File: config.mk
export PLATFORM = ihp-sg13g2
export DESIGN_NAME = seg_scan_display_flat
export DESIGN_NICKNAME = d
export VERILOG_FILES = /design/src/rtl/seg_scan_display_if.sv /design/src/rtl/seg_scan_display.sv /design/src/flat_wrapper.sv
export SDC_FILE = /design/constraint.sdc
export NUM_CORES = 1
export LEC_CHECK = 0
export ABC_AREA = 1
export CORE_MARGIN = 20
export CORE_UTILIZATION = 60
export CTS_CLUSTER_DIAMETER = 200
export DETAILED_ROUTE_END_ITERATION = 8
export DONT_BUFFER_PORTS = 1
export PLACE_DENSITY = 0.81
export SYNTH_ARGS = -nofsm -noshare
export SYNTH_HDL_FRONTEND = slang
export SYNTH_SLANG_ARGS = --single-unit
File: constraint.sdc
create_clock -name clk -period 2.4 [get_ports clk]
set_input_delay 0.36 -clock clk [delete_from_list [all_inputs] [get_ports clk]]
set_output_delay 0.36 -clock clk [all_outputs]
set_load 0.02 [all_outputs]
File: src/rtl/seg_scan_display_if.sv
// Bundle between the data-path registers and the scan driver: display content in,
// digit-select / segment pins and the frame strobe out.
interface seg_scan_display_if #(
   parameter int DIGITS = 8
);
   logic [4*DIGITS-1:0] data;
   logic                load;
   logic [DIGITS-1:0]   dp_en;
   logic [DIGITS-1:0]   sym_en;
   logic [DIGITS-1:0]   blank;
   logic                lz_en;
   logic [3:0]          bright;
   logic [DIGITS-1:0]   digit_sel;
   logic [7:0]          seg;
   logic                frame_tick;

   modport master (
      output data, load, dp_en, sym_en, blank, lz_en, bright,
      input  digit_sel, seg, frame_tick
   );

   modport slave (
      input  data, load, dp_en, sym_en, blank, lz_en, bright,
      output digit_sel, seg, frame_tick
   );
endinterface

File: src/rtl/seg_scan_display.sv
// Multiplexed 7-segment scan driver: slot prescaler, double-buffered content,
// leading-zero suppression and on-time brightness control.

// One digit's glyph, before polarity; seg[7]=dp, seg[6:0]=g..a.
module seg_scan_lane (
   input  logic [3:0] nib,
   input  logic       dp,
   input  logic       sym,
   input  logic       blank,
   input  logic       sup,
   output logic [7:0] glyph
);
   logic [6:0] hex;

   always_comb begin
      hex = 7'h00;
      unique case (nib)
         4'h0: hex = 7'h3F;
         4'h1: hex = 7'h06;
         4'h2: hex = 7'h5B;
         4'h3: hex = 7'h4F;
         4'h4: hex = 7'h66;
         4'h5: hex = 7'h6D;
         4'h6: hex = 7'h7D;
         4'h7: hex = 7'h07;
         4'h8: hex = 7'h7F;
         4'h9: hex = 7'h6F;
         4'hA: hex = 7'h77;
         4'hB: hex = 7'h7C;
         4'hC: hex = 7'h39;
         4'hD: hex = 7'h5E;
         4'hE: hex = 7'h79;
         4'hF: hex = 7'h71;
      endcase
   end

   always_comb begin
      if (blank)    glyph = 8'h00;
      else if (sym) glyph = {dp, 7'h40};
      else if (sup) glyph = {dp, 7'h00};
      else          glyph = {dp, hex};
   end
endmodule

module seg_scan_display #(
   parameter int DIGITS          = 8,
   parameter int CLK_DIV         = 50000,
   parameter int SEL_ACTIVE_HIGH = 1,
   parameter int SEG_ACTIVE_HIGH = 1
) (
   input logic               clk,
   input logic               rtsn,
   seg_scan_display_if.slave bus
);
   localparam int CW = (CLK_DIV > 1) ? $clog2(CLK_DIV) : 1;
   localparam int IW = $clog2(DIGITS);
   localparam int PW = CW + 6;

   localparam logic [DIGITS-1:0] SEL_OFF = {DIGITS{(SEL_ACTIVE_HIGH == 0)}};
   localparam logic [7:0]        SEG_OFF = {8{(SEG_ACTIVE_HIGH == 0)}};

   typedef struct packed {
      logic [DIGITS-1:0][3:0] data;
      logic [DIGITS-1:0]      dp;
      logic [DIGITS-1:0]      sym;
      logic [DIGITS-1:0]      blank;
   } buf_t;

   logic [CW-1:0]          cnt;
   logic [IW-1:0]          idx;
   logic [3:0]             bright_s;
   buf_t                   pend, act;
   logic                   frame_tick_q;
   logic [DIGITS-1:0]      sel_q;
   logic [7:0]             seg_q;

   logic                   wrap, last, en;
   logic [PW-1:0]          on_prod, on_lim;
   logic [DIGITS-1:0]      sup, sel_oh;
   logic                   run;
   logic [DIGITS-1:0][7:0] glyphs;
   logic [7:0]             glyph_cur;

   assign wrap = (cnt == CW'(CLK_DIV - 1));
   assign last = (idx == IW'(DIGITS - 1));

   // bright_s refreshes at cnt=0, which is always dark, so a slot never mixes two levels.
   assign on_prod = (PW'(bright_s) + PW'(1)) * PW'(CLK_DIV);
   assign on_lim  = on_prod >> 4;
   assign en      = (cnt != '0) && (PW'(cnt) < on_lim);

   // Suppression runs from the most significant digit down; blanked digits keep it going.
   always_comb begin
      run = bus.lz_en;
      sup = '0;
      for (int i = DIGITS - 1; i >= 1; i--) begin
         run    = run & (act.blank[i] |
                         ((act.data[i] == 4'h0) & ~act.sym[i] & ~act.dp[i]));
         sup[i] = run;
      end
   end

   seg_scan_lane u_lane [DIGITS-1:0] (
      .nib   (act.data),
      .dp    (act.dp),
      .sym   (act.sym),
      .blank (act.blank),
      .sup   (sup),
      .glyph (glyphs)
   );

   assign glyph_cur = glyphs[idx];

   // Digit i sits on bit DIGITS-1-i of the select bus.
   always_comb begin
      sel_oh = '0;
      for (int i = 0; i < DIGITS; i++)
         sel_oh[DIGITS-1-i] = (idx == IW'(i));
   end

   always_ff @(posedge clk or negedge rtsn) begin
      if (!rtsn) begin
         cnt          <= '0;
         idx          <= '0;
         bright_s     <= '0;
         pend         <= '0;
         act          <= '0;
         frame_tick_q <= 1'b0;
         sel_q        <= SEL_OFF;
         seg_q        <= SEG_OFF;
      end else begin
         frame_tick_q <= wrap && last;
         if (wrap) begin
            cnt <= '0;
            idx <= last ? '0 : idx + 1'b1;
            if (last) act <= pend;
         end else begin
            cnt <= cnt + 1'b1;
         end
         if (bus.load)
            pend <= {bus.data, bus.dp_en, bus.sym_en, bus.blank};
         if (cnt == '0)
            bright_s <= bus.bright;
         sel_q <= en ? (sel_oh ^ SEL_OFF) : SEL_OFF;
         seg_q <= en ? (glyph_cur ^ SEG_OFF) : SEG_OFF;
      end
   end

   assign bus.digit_sel  = sel_q;
   assign bus.seg        = seg_q;
   assign bus.frame_tick = frame_tick_q;
endmodule
File: src/flat_wrapper.sv
// flat-port wrapper written by rule: the top's interface ports become plain ports
module seg_scan_display_flat 
#(
   parameter int DIGITS          = 8,
   parameter int CLK_DIV         = 50000,
   parameter int SEL_ACTIVE_HIGH = 1,
   parameter int SEG_ACTIVE_HIGH = 1
)
  (clk, rtsn, bus_data, bus_load, bus_dp_en, bus_sym_en, bus_blank, bus_lz_en, bus_bright, bus_digit_sel, bus_seg, bus_frame_tick);
  seg_scan_display_if #(.DIGITS(DIGITS)) bus_i ();
  input logic clk;
  input logic rtsn;
  input wire logic [$bits(bus_i.data)-1:0] bus_data;
  input wire logic [$bits(bus_i.load)-1:0] bus_load;
  input wire logic [$bits(bus_i.dp_en)-1:0] bus_dp_en;
  input wire logic [$bits(bus_i.sym_en)-1:0] bus_sym_en;
  input wire logic [$bits(bus_i.blank)-1:0] bus_blank;
  input wire logic [$bits(bus_i.lz_en)-1:0] bus_lz_en;
  input wire logic [$bits(bus_i.bright)-1:0] bus_bright;
  output wire logic [$bits(bus_i.digit_sel)-1:0] bus_digit_sel;
  output wire logic [$bits(bus_i.seg)-1:0] bus_seg;
  output wire logic [$bits(bus_i.frame_tick)-1:0] bus_frame_tick;
  assign bus_i.data = bus_data;
  assign bus_i.load = bus_load;
  assign bus_i.dp_en = bus_dp_en;
  assign bus_i.sym_en = bus_sym_en;
  assign bus_i.blank = bus_blank;
  assign bus_i.lz_en = bus_lz_en;
  assign bus_i.bright = bus_bright;
  assign bus_digit_sel = bus_i.digit_sel;
  assign bus_seg = bus_i.seg;
  assign bus_frame_tick = bus_i.frame_tick;
  seg_scan_display #(.DIGITS(DIGITS), .CLK_DIV(CLK_DIV), .SEL_ACTIVE_HIGH(SEL_ACTIVE_HIGH), .SEG_ACTIVE_HIGH(SEG_ACTIVE_HIGH)) u_core (.clk(clk), .rtsn(rtsn), .bus(bus_i));
endmodule
* After elaboration in Yosys (flattened, before gate mapping)
Memory sizes are Yosys's and may differ from the RTL's. Cells that the tools add are included.
Operators by class: multipliers 1, magnitude comparators 2, reduce and logical (&&, ||, !) cells 13, equal/unequal tests 8, mux-type cells 29, bitwise gates (word level) 42, add/sub/neg operators 3
Operators with widths (number):
- $mux 7 | 15
- $mux 8 | 11
- $logic_not 4->1 | 7
- $bmux 8 s3 | 1
- $mul 22x12->18 const B | 1
- $and 1x1->1 | 21
- $lt 16x18->1 | 1
- $add 16x1->16 const B | 1
- $eq 16x16->1 const B | 1
- $logic_not 16->1 | 1
- $mux 16 | 1
- $reduce_bool 16->1 | 1
- $not 1->1 | 14
- $eq 3x3->1 const B | 4
- $or 1x1->1 | 7
- $eq 3x2->1 const B | 2
- $add 4x1->5 const B | 1
- $lt 3x4->1 const B | 1
- $add 3x1->3 const B | 1
- $eq 3x1->1 const B | 1
- $logic_not 3->1 | 1
- $mux 3 | 1
- $logic_and 1x1->1 | 2
- $reduce_and 2->1 | 1
Word-level totals: logic and storage cells 134, bits in read-only memories 896, bits of input ports 64, memories kept 8, flip-flop bits (word level) 152
Memory list:
- (name not given) | words 16, width 7, read ports 1, clocked after memory_dff 0, write ports 0, line seg_scan_display.sv:17 | unique case (nib)
- (name not given) | words 16, width 7, read ports 1, clocked after memory_dff 0, write ports 0, line seg_scan_display.sv:17
- (name not given) | words 16, width 7, read ports 1, clocked after memory_dff 0, write ports 0, line seg_scan_display.sv:17
- (name not given) | words 16, width 7, read ports 1, clocked after memory_dff 0, write ports 0, line seg_scan_display.sv:17
- (name not given) | words 16, width 7, read ports 1, clocked after memory_dff 0, write ports 0, line seg_scan_display.sv:17
- (name not given) | words 16, width 7, read ports 1, clocked after memory_dff 0, write ports 0, line seg_scan_display.sv:17
- +2 memories

* Longest topological paths before layout
Gate-level depths: netlist of the first run.
depth after elaboration 17, mapped depth 20

* Cells and area by module
Synthesis of the first run repeated with hierarchy kept, for this count alone.
Unflattened totals: cells, all modules 1166, area, all modules 16318.0 sq um
Modules (own cells, without submodules):
- seg_scan_display | sequential area each 7446.3 sq um, area each 12830.8 sq um, cells an instance 790, instances 1
- seg_scan_lane at u_core.u_lane[3] ... | sequential area each 0.0 sq um, area each 420.9 sq um, cells an instance 46, instances 5
- seg_scan_lane at u_core.u_lane[0] ... | sequential area each 0.0 sq um, area each 471.7 sq um, cells an instance 48, instances 2
- seg_scan_lane at u_core.u_lane[2] | sequential area each 0.0 sq um, area each 439.0 sq um, cells an instance 50, instances 1

* Least setup slack after synthesis of the first run
OpenSTA, ideal clock, no wires.
path kind register to register, start register u_core.bright_s[1], end register u_core.sel_q[0] (netlist: u_core.bus.digit_sel[0]), path buffers 1, stages on the path, launching flop included 19, clock period less this slack 1.609 ns, setup time 0.126 ns, data arrival time 1.483 ns, setup slack 0.791 ns, cell sequence dfrbpq_1 buf_16 xnor2_1 nand3_1 nand2_2 nand2_2 nand2_2 nand3_1 nand2_1 nand2_2 nand2_1 nand2_2 nand2_2 nand2_2 nand2_2 nand2_2 nand2_2 nand3_1 nor2_1
Between the ends: word-level cells in the longest chain between the ends 5
Ends and longest elaborated chain:
- from (decl) | line seg_scan_display.sv:71 | logic [3:0] bright_s;
- from (signal assigned) | line seg_scan_display.sv:143 | bright_s <= bus.bright;
- $add 4x1->5 | line seg_scan_display.sv:88 | assign on_prod = (PW'(bright_s) + PW'(1)) * PW'(CLK_DIV);
- $mul 22x12->18 | line seg_scan_display.sv:88
- $lt 16x18->1 | line seg_scan_display.sv:90 | assign en = (cnt != '0) && (PW'(cnt) < on_lim);
- $logic_and 1x1->1 | line seg_scan_display.sv:90
- $mux 8 | line seg_scan_display.sv:144 | sel_q <= en ? (sel_oh ^ SEL_OFF) : SEL_OFF;
- to (signal assigned) | line seg_scan_display.sv:144
- to (decl) | line seg_scan_display.sv:74 | logic [DIGITS-1:0] sel_q;
Every way passes these cells. A chain may end at the register's enable or synchronous reset.

* Worst setup path in the final report of the first run
start register u_core.cnt[13], end register u_core.act[21] in the netlist's numbering
Between the ends: word-level cells in the longest chain between the ends 2
Ends and longest elaborated chain:
- from (decl) | line seg_scan_display.sv:69 | logic [CW-1:0] cnt;
- from (signal assigned) | line seg_scan_display.sv:138 | cnt <= cnt + 1'b1;
- $eq 16x16->1 | line seg_scan_display.sv:84 | assign wrap = (cnt == CW'(CLK_DIV - 1));
- $reduce_and 2->1 (no source line)
- to (signal assigned) | line seg_scan_display.sv:136 | if (last) act <= pend;
- to (decl) | line seg_scan_display.sv:72 | buf_t pend, act;
Every way passes these cells.

==> results of run 1 <==
==> power by group through the flow <==
| stage | clock network, mW | logic (mW) | registers (mW) |
|---|---|---|---|
| 2_1_floorplan | 0 | 0.147 | 3.52 |
| 3_3_place_gp | 0 | 0.155 | 3.52 |
| 3_5_place_dp | 0 | 0.160 | 3.53 |
| 4_1_cts | 2.88 | 0.162 | 3.50 |
| 5_1_grt | 2.99 | 0.188 | 3.50 |
| 6_report | 2.86 | 0.160 | 3.50 |
==> cell usage after synthesis (all sizes together) <==
| cell type | count | share of area |
|---|---|---|
| nand3b | 1 | 0.00082 |
| inv | 169 | 0.060 |
| nand3 | 32 | 0.019 |
| a21oi | 121 | 0.071 |
| xor2 | 2 | 0.0019 |
| a21o | 3 | 0.0025 |
| nand2b | 9 | 0.0056 |
| nand4 | 11 | 0.0077 |
| nand2 | 177 | 0.086 |
| buf | 68 | 0.039 |
| dfrbpq | 152 | 0.48 |
| nor3 | 36 | 0.022 |
| xnor2 | 13 | 0.012 |
| a221oi | 6 | 0.0056 |
| nor2b | 13 | 0.0078 |
| and3 | 2 | 0.0016 |
| a22oi | 27 | 0.019 |
| o21ai | 115 | 0.067 |
| and2 | 5 | 0.0029 |
| nor2 | 176 | 0.084 |
| nor4 | 8 | 0.0056 |
==> registers in the layout, indices dropped and copies added, names as in the netlist <==
signal and count:
u_core.act 56, u_core.bright_s 4, u_core.bus.digit_sel 8, u_core.bus.frame_tick 1
u_core.bus.seg 8, u_core.cnt 16, u_core.idx 3, u_core.pend 56
==> worst paths after layout <==
check / startpoint / end / cells after the start
min: bus_load / u_core.pend[53] / 1
max reg2reg: u_core.cnt[13] / u_core.act[21] / 10
max in group asynchronous: rtsn / u_core.cnt[13] / 0
max: u_core.cnt[13] / u_core.act[21] / 10
min in group asynchronous: rtsn / u_core.pend[35] / 0
min reg2reg: u_core.cnt[7] / u_core.cnt[7] / 1
==> worst max-delay path: cells and delay by family, from the launching register on <==
family	cells	cell delay, ns
DFF	1	0.20
and+or+nand+nor	5	0.87
buffers and inverters	4	0.66
AOI/OAI and AO/OA	1	0.07
==> layout by cell type, fill, tap and decap left out, drive strengths merged <==
| cell type | count |
|---|---|
| nor3 | 36 |
| a221oi | 6 |
| nor4 | 8 |
| and2 | 5 |
| and3 | 2 |
| nand2 | 177 |
| nand4 | 11 |
| dfrbpq | 152 |
| xor2 | 2 |
| xnor2 | 13 |
| a22oi | 27 |
| nor2 | 176 |
| nand2b | 9 |
| nand3 | 32 |
| buf | 87 |
| inv | 177 |
| o21ai | 115 |
| nor2b | 13 |
| nand3b | 1 |
| a21o | 3 |
| a21oi | 121 |
==> stage by stage <==
stage | area, um2 | worst slack [ns]
after detailed placement | 15200 | 0.474
after floorplan | 15500 | 0.791
final | 16800 | 0.470
after global placement | 15200 | 0.478
after global routing | 16800 | 0.293
after CTS | 16800 | 0.456
==> cell families after synthesis <==
| family | after synthesis | synth area share |
|---|---|---|
| flops | 152 | 0.479 |
| compound gates | 272 | 0.165 |
| buf+inv | 237 | 0.0990 |
| simple gates | 470 | 0.243 |
| xor+xnor | 15 | 0.0140 |
==> area by class of cell <==
class	count	area (um2)
fill	1215	8080
multi-input combinational	757	6560
sequential	152	7450
clock buffer	49	1500
timing repair buffer	38	278
clock inverter	8	43.5
inverter	169	934
==> routing by layer <==
metal   part of all wire  up-vias
Metal1                 -     3855
Metal2              0.49     3231
Metal5            0.0013        -
Metal3              0.48      172
Metal4             0.032        7
==> qor.txt, run 1 <==
GR Layer Usage Metal3 - 0.156
Worst skew pair latency - 0.37 ns
Pins over their fanout limit - 1
IR drop worst, VDD - 5020 uV
DRT Pass-1 Iters - 5
Final setup vio count - 0
Mapped Cells - 1146
Crit end category - flip-flop
Grt total ovfl - 0
CP Class - flip-flop to flip-flop
GR Util Metal4 - 0.00144
IO Count - 81
Power Dens Cells - 389 mW/mm2
Worst path most repeated cell - buf_1
Antenna Nets Post-Route - 0
Non-filler instance count after layout - 1173
CTS Hold Bufs - 0
Largest net degree at the start of global routing - 153
Arrival time of the worst setup path - 2.17 ns
Die H - 201 um
Via/cell ratio - 6.19
Max Root-Sink Buffers - 3
FF-to-FF setup slack - 0.47 ns
Core area - 0.0248 mm2
Clock share of power - 0.438
Leakage power - 606 nW
Pint - 5.53 mW
DR iter-0 viols - 416
First-pass GRT wire length - 44.0 mm
RSZ-0062 raised after global routing - no
H-tree Lvls - 5
Clock skew - 0.00488 ns
Startpoint types - flip-flop
Net Count, Synth - 1210
Wire length on Metal4 - 885 um
RD Place Congestion - 0.535
Crit path cell chain - inv_1 > nand4_1 > nor3_1 > nand3_1 > buf_1 > nor3_1 > buf_1 > buf_1 > nor2_1 > a21oi_1
Slowest stage cell, crit path - nor3_1
Average cell area after synthesis - 13.6 um2
Final TNS setup - 0 ns
Net Sw Frac - 0.152
Taps Inserted - 0
Metal2 track utilization from global routing - 0.220
Final hold vios - 0
Vias in the first global route - 7110
Post-CTS setup buffer count - 0
Rows - 41
Gr usage total - 0.0927
Drt wl/cell - 23.4 um
Hold WS - 0.0881 ns
Final wirelength - 27.5 mm
Synthesized area - 0.0155 mm2
Hold WC Path Type - primary input to flip-flop
Clock transition at path regs - 0.02 ns
Final Power - 6.52 mW
Max_cap viols - 0
CTS Sinks - 152
Die X-Extent - 201 um
PortBufs - 0
Initial antenna violation count - 0
Placed insts - 1116
Outcome - finished, violations left
CTS resizes - 0
FMAX - 0.518 GHz
Global route hottest layer - Metal2
Logic pwr share - 0.025
Vias - 7265
Starting density of the core - 0.625
Final Core Density - 0.675
Synth-to-Final Area Change - 7.86%
Final #Nets - 1231
Slew Limit Fails - 0
Root Buffer - buf_8
CTS tree - built
Failing checks - fanout limit
Detail Route Metal3 WL - 13.1 mm
Post-synth cell types - 32
Antenna Diode Count - 0
NetSw - 0.991 mW
Yosys warning count - 1
CP required - 2.64 ns
Reg power frac - 0.537
Slowest stage delay, CP - 0.31 ns
Worst-Margin Slew - 0.490 ns
HPWL Detailed - 20.0 mm
Share of layout cells above drive strength 1 - 0.0725
Seq/Total Area, Yosys - 0.479
Drt drc - 0
Post-route minimum period - 1.93 ns
Final worst-path cycle share - 0.804
Metal2 wire length - 13.5 mm
Die area - 0.0404 mm2
Register bit count reported by yosys - 152
Worst-path maximum fanout - 7
Inserted Clock Buffers - 49
Max_slew headroom - 0.805
No activity file was read; power rests on OpenSTA's default activity.
==> inputs of run 2 (changes only) <==
Settings changed: ABC_AREA 1 to 0.
Clock period 2.4 ns to 1.95 ns, I/O delays scaled along.
==> run 2 against run 1 <==
The flow still finishes with violations (fanout limit); sequential power grew 24%; fmax grew 4.7%; die area grew 3.9%; register-to-register slack lost 0.36 ns; first-iteration DRC count shrank 18%; via count shrank 4.4%; worst setup slack lost 0.36 ns; global-route usage shrank 0.23 points; worst hold slack lost 0.061 ns; critical path type unchanged; largest power group unchanged.
==> qor.txt, run 2 <==
Outcome - finished, violations left
Failing checks - fanout limit
Crit-path leading delay family - buffers and inverters
CTS tree - built
Root Buffer - buf_8
Pins over their fanout limit - 1
Final TNS setup - 0 ns
Final worst-path cycle share - 0.945
Initial antenna violation count - 0
FF-to-FF setup slack - 0.11 ns
Net Count, Synth - 1012
Mapped Cells - 948
Die X-Extent - 205 um
GR Util Metal4 - 0.000527
Leakage power - 661 nW
Clock transition at path regs - 0.02 ns
Startpoint types - flip-flop
Hold depth - 2
Hold WC Path Type - primary input to flip-flop
Crit path cell chain - buf_1 > buf_1 > buf_2 > nor2b_1 > o21ai_1 > nand3_1 > a221oi_1 > and3_1 > a221oi_1 > buf_2 > buf_1 > nor4_1
Slowest stage delay, CP - 0.23 ns
HPWL Detailed - 20.4 mm
Final Core Density - 0.670
Final hold vios - 0
Die area - 0.0419 mm2
First-pass GRT wire length - 44.4 mm
CTS Sinks - 152
Rows - 42
Slowest stage cell, crit path - dfrbpq_1
Arrival time of the worst setup path - 2.05 ns
R2R depth - 12
Register bit count reported by yosys - 152
Vias in the first global route - 6848
Core area - 0.0261 mm2
Synth-to-Final Area Change - 7.24%
Post-route minimum period - 1.84 ns
Max_slew headroom - 0.882
Share of layout cells above drive strength 1 - 0.0626
Worst-path maximum fanout - 8
Worst path most repeated cell - buf_1
Clock skew - 0.00917 ns
RD Place Congestion - 0.523
Max_cap viols - 0
Average cell area after synthesis - 17.2 um2
Post-synth cell types - 35
Top-area cell type share of the netlist area - 0.457
Taps Inserted - 0
CTS resizes - 0
Worst skew pair latency - 0.37 ns
Most frequent cells in the layout - dfrbpq_1 (152), mux2_1 (124), o21ai_1 (79)
Synthesized area - 0.0163 mm2
Top Registers - u_core.act: 56 flops, u_core.pend: 56 flops, u_core.cnt: 16 flops
CP Class - flip-flop to flip-flop
GR Layer Usage Metal3 - 0.152
Final #Nets - 1049
PortBufs - 0
Via/cell ratio - 7.01
Antenna Diode Count - 0
Metal2 track utilization from global routing - 0.216
Worst Slack Setup Final - 0.107 ns
Power Dens Cells - 459 mW/mm2
Largest cells by area after synthesis - dfrbpq_1 (46%), mux2_1 (14%), o21ai_1 (4.4%)
Place WS - 0.130 ns
Main synth FF type - dfrbpq_1
Most frequent cell after synthesis - dfrbpq_1
Synth area leader - dfrbpq_1
Max Root-Sink Buffers - 3
Drt wl/cell - 28.8 um
Yosys warning count - 1
Crit end category - flip-flop
Grt total ovfl - 0
Die H - 205 um
Vias - 6942
IO Count - 81
Starting density of the core - 0.625
Most common cell after layout, fill and taps aside - dfrbpq_1
DR iter-0 viols - 342
IR drop worst, VDD - 5340 uV
Commonest cells in the netlist - dfrbpq_1 (152), mux2_1 (124), o21ai_1 (79)
H-tree Lvls - 5
Global route hottest layer - Metal2
Gr usage total - 0.0903
Largest net degree at the start of global routing - 153
Final setup vio count - 0
Antenna Nets Post-Route - 0
Worst-Margin Slew - 0.295 ns
Seq/Total Area, Yosys - 0.457
Slew Limit Fails - 0
Worst Path Buf+Inv - 5
Inserted Clock Buffers - 49
RSZ-0062 raised after global routing - no
CP required - 2.16 ns
DRT Pass-1 Iters - 4
CP Depth - 12
Final wirelength - 28.5 mm
Drt drc - 0
FMAX - 0.543 GHz
-- run 2: changes by cell type after synthesis, sizes merged, moves of 23 or more --
cell	delta
a21oi	-71
a221oi	+23
nand2	-128
nor4	+29
inv	-141
mux2	+124
o21ai	-36
nor2	-110
buf	+31
-- run 2: through the flow --
| step | area [um2] | std cells | hold slack (ns) | power, mW |
|---|---|---|---|---|
| after floorplan | 16300 | 948 | 0.292 | 4.51 |
| after global placement | 15900 | 932 | 0.306 | 4.53 |
| after detailed placement | 15900 | 932 | 0.309 | 4.53 |
| after CTS | 17400 | 989 | 0.000676 | 8.05 |
| after global routing | 17500 | 991 | 0.00476 | 8.21 |
| final | 17500 | 991 | 0.0269 | 8.03 |
-- run 2: worst reg2reg max path, stage by stage (launching register included) --
cell      delay (ns)
dfrbpq_1        0.23
buf_1           0.17
buf_1           0.16
buf_2           0.14
nor2b_1         0.04
o21ai_1         0.04
nand3_1         0.10
a221oi_1        0.13
and3_1          0.15
a221oi_1        0.07
buf_2           0.12
buf_1           0.15
nor4_1          0.18
-- run 2: cell type report --
cell class                 instances  area (um2)
clock buffer                      49        1500
inverter                          28         152
fill                            1171        8590
timing repair buffer              85         660
sequential                       152        7450
clock inverter                     8        43.5
multi-input combinational        669        7660
-- run 2: report_power, final --
part | total (mW) | internal, mW | switching [mW]
sequential | 4.34 | 4.29 | 0.0455
clock | 3.52 | 2.44 | 1.08
combinational | 0.167 | 0.106 | 0.0607
total | 8.03 | 6.84 | 1.18
-- run 2: path summary, 6_finish.rpt --
path	start	to
worst max-delay path	u_core.bright_s[2]	u_core.bus.digit_sel[1]
worst min-delay path	bus_bright[3]	u_core.bright_s[3]
worst max register to register	u_core.bright_s[2]	u_core.bus.digit_sel[1]
worst min register to register	u_core.pend[18]	u_core.act[18]
max in group asynchronous	rtsn	u_core.act[37]
min in group asynchronous	rtsn	u_core.pend[14]
-- run 2: timing repair --
action / 4_1_cts / 5_1_grt
endpoints found under the hold margin: 0 / 1
hold buffers: 0 / 1
setup endpoints to repair: 0 / 8
setup buffers: 0 / 1
-- run 2: layer usage --
metal	up-vias	wire, um
Metal1	3555	-
Metal2	3195	14000
Metal3	187	13500
Metal5	-	36
Metal4	5	978
-- run 2: cells by family (layout without fill, tap and decap cells) --
| logic type | Yosys count | after routing | share of synthesized area |
|---|---|---|---|
| buffers and inverters | 127 | 170 | 0.0725 |
| and+or+nand+nor | 322 | 322 | 0.181 |
| DFF | 152 | 152 | 0.457 |
| muxes | 125 | 125 | 0.140 |
| AOI/OAI and AO/OA | 196 | 196 | 0.125 |
| xor gates and xnor gates | 26 | 26 | 0.0232 |
==> inputs of run 3 (changes only) <==
Settings changed: PLACE_DENSITY 0.81 to 0.86.
==> run 3 against run 2 <==
The run still ends with fanout limit unresolved; register-to-register slack is essentially flat; core utilization grew 0.66 points; clock power is essentially flat; critical path depth shrank 3; largest cell class unchanged; largest power group unchanged.
==> qor.txt, run 3 (synthesized netlist as in run 2, its figures left out) <==
Vias - 7117
Hold WS - 0.0432 ns
Inserted Clock Buffers - 49
Root Buffer - buf_8
Most frequent cells in the layout - dfrbpq_1 (152), mux2_1 (124), o21ai_1 (79), buf_1 (79), nor2_1 (65)
Taps Inserted - 0
Starting density of the core - 0.625
Final Power - 8.05 mW
IO Count - 81
HPWL Detailed - 20.9 mm
# fillers - 1145
Die area - 0.0419 mm2
Crit path cell chain - buf_1 > xnor2_1 > nor3_1 > nor4_1 > nand3_1 > a22oi_1 > or3_1 > buf_1 > nor4_1
CTS tree - built
Max_slew headroom - 0.886
PortBufs - 0
Wire length on Metal4 - 1.20 mm
Die X-Extent - 205 um
Clock skew - 0.0276 ns
Post-DP Area - 0.0159 mm2
Top Registers - u_core.act: 56 flops, u_core.pend: 56 flops, u_core.cnt: 16 flops
Pins over their fanout limit - 1
CP Class - flip-flop to flip-flop
First-pass GRT wire length - 45.4 mm
Outcome - finished, violations left
Worst skew pair latency - 0.39 ns
Startpoint types - flip-flop
RD Place Congestion - 0.516
Arrival time of the worst setup path - 2.10 ns
Die H - 205 um
Largest net degree at the start of global routing - 153
Crit-path leading delay family - simple AND/OR/NAND/NOR gates
Placed insts - 937
Slew Limit Fails - 0
Final worst-path cycle share - 0.948
Highest routed layer - Metal4
Metal2 wire length - 14.9 mm
Grt total ovfl - 0
Vias in the first global route - 6969
Leakage power - 656 nW
Hold WC Path Type - primary input to flip-flop
Slowest stage delay, CP - 0.26 ns
Initial antenna violation count - 0
Power Dens Cells - 456 mW/mm2
Most common cell after layout, fill and taps aside - dfrbpq_1
Failing checks - fanout limit
IR drop worst, VDD - 11000 uV
DR iter-0 viols - 509
Non-filler instance count after layout - 1004
Post-route minimum period - 1.85 ns
Final #Nets - 1062
Final hold vios - 0
Antenna Nets Post-Route - 0
FMAX - 0.541 GHz
DRT Pass-1 Iters - 5
Drt drc - 0
RSZ-0062 raised after global routing - no
Detail Route Metal3 WL - 13.4 mm
Crit end category - flip-flop
Via/cell ratio - 7.09
Worst Path Buf+Inv - 2
Post-layout instance area - 0.0176 mm2
Final wirelength - 29.5 mm
Worst-Margin Slew - 0.285 ns
Max_cap viols - 0
Rows - 42
Clock transition at path regs - 0.03 ns
Drt wl/cell - 29.4 um
Slowest stage cell, crit path - dfrbpq_1
Final TNS setup - 0 ns
Gr usage total - 0.0924
Share of layout cells above drive strength 1 - 0.0637
Worst-path maximum fanout - 8
Final setup vio count - 0
H-tree Lvls - 5
CTS Sinks - 152
Max Root-Sink Buffers - 3
CP required - 2.20 ns
Synth-to-Final Area Change - 8.30%
Core area - 0.0261 mm2
Antenna Diode Count - 0
run 3: cell type report:
class / count / area (um2) / area share
sequential: 152 / 7450 / 0.422
timing repair buffer: 98 / 833 / 0.0472
clock buffer: 49 / 1500 / 0.0853
clock inverter: 8 / 43.5 / 0.00247
inverter: 28 / 152 / 0.00864
multi-input combinational: 669 / 7660 / 0.434
run 3: power breakdown:
part	internal (mW)	switching, mW	total (mW)
logic	0.118	0.0637	0.182
clock network	2.44	1.08	3.53
registers	4.29	0.0502	4.34
total	6.86	1.20	8.05
run 3: routing by layer:
| layer | GRT usage | vias to the layer above |
|---|---|---|
| Metal1 | - | 3586 |
| Metal2 | 0.227 | 3306 |
| Metal3 | 0.151 | 225 |
| Metal4 | 0 | 0 |
| Metal5 | 0 | - |
run 3: per-stage QoR:
stage,worst slack (ns),util
2_1_floorplan,0.480,-
3_3_place_gp,0.207,0.611
3_5_place_dp,0.114,0.611
4_1_cts,0.107,0.672
5_1_grt,0.00819,0.677
6_report,0.102,0.677
run 3: path summary, 6_finish.rpt:
kind / to / from / depth (start not counted) / slack [ns]
min in group asynchronous: u_core.act[22] / rtsn / 0 / 0.06
worst min register to register: u_core.act[49] / u_core.pend[49] / 1 / 0.30
worst max register to register: u_core.bus.digit_sel[0] / u_core.bright_s[3] / 9 / 0.10
max in group asynchronous: u_core.pend[18] / rtsn / 0 / 1.79
worst min-delay path: u_core.pend[29] / bus_data[5] / 1 / 0.04
worst max-delay path: u_core.bus.digit_sel[0] / u_core.bright_s[3] / 9 / 0.10
run 3: worst reg2reg max path: cells and delay by family, from the launching register on:
| kind | cells | stage delay [ns] |
|---|---|---|
| flops | 1 | 0.26 |
| simple gates | 5 | 0.72 |
| compound gates | 1 | 0.09 |
| xor+xnor | 1 | 0.25 |
| buf+inv | 2 | 0.39 |
run 3: repair_timing:
item	CTS	global route
setup endpoints to repair	0	3
gates resized for setup	0	1
hold buffers	2	8
setup buffers	0	0
hold endpoints to repair	2	8
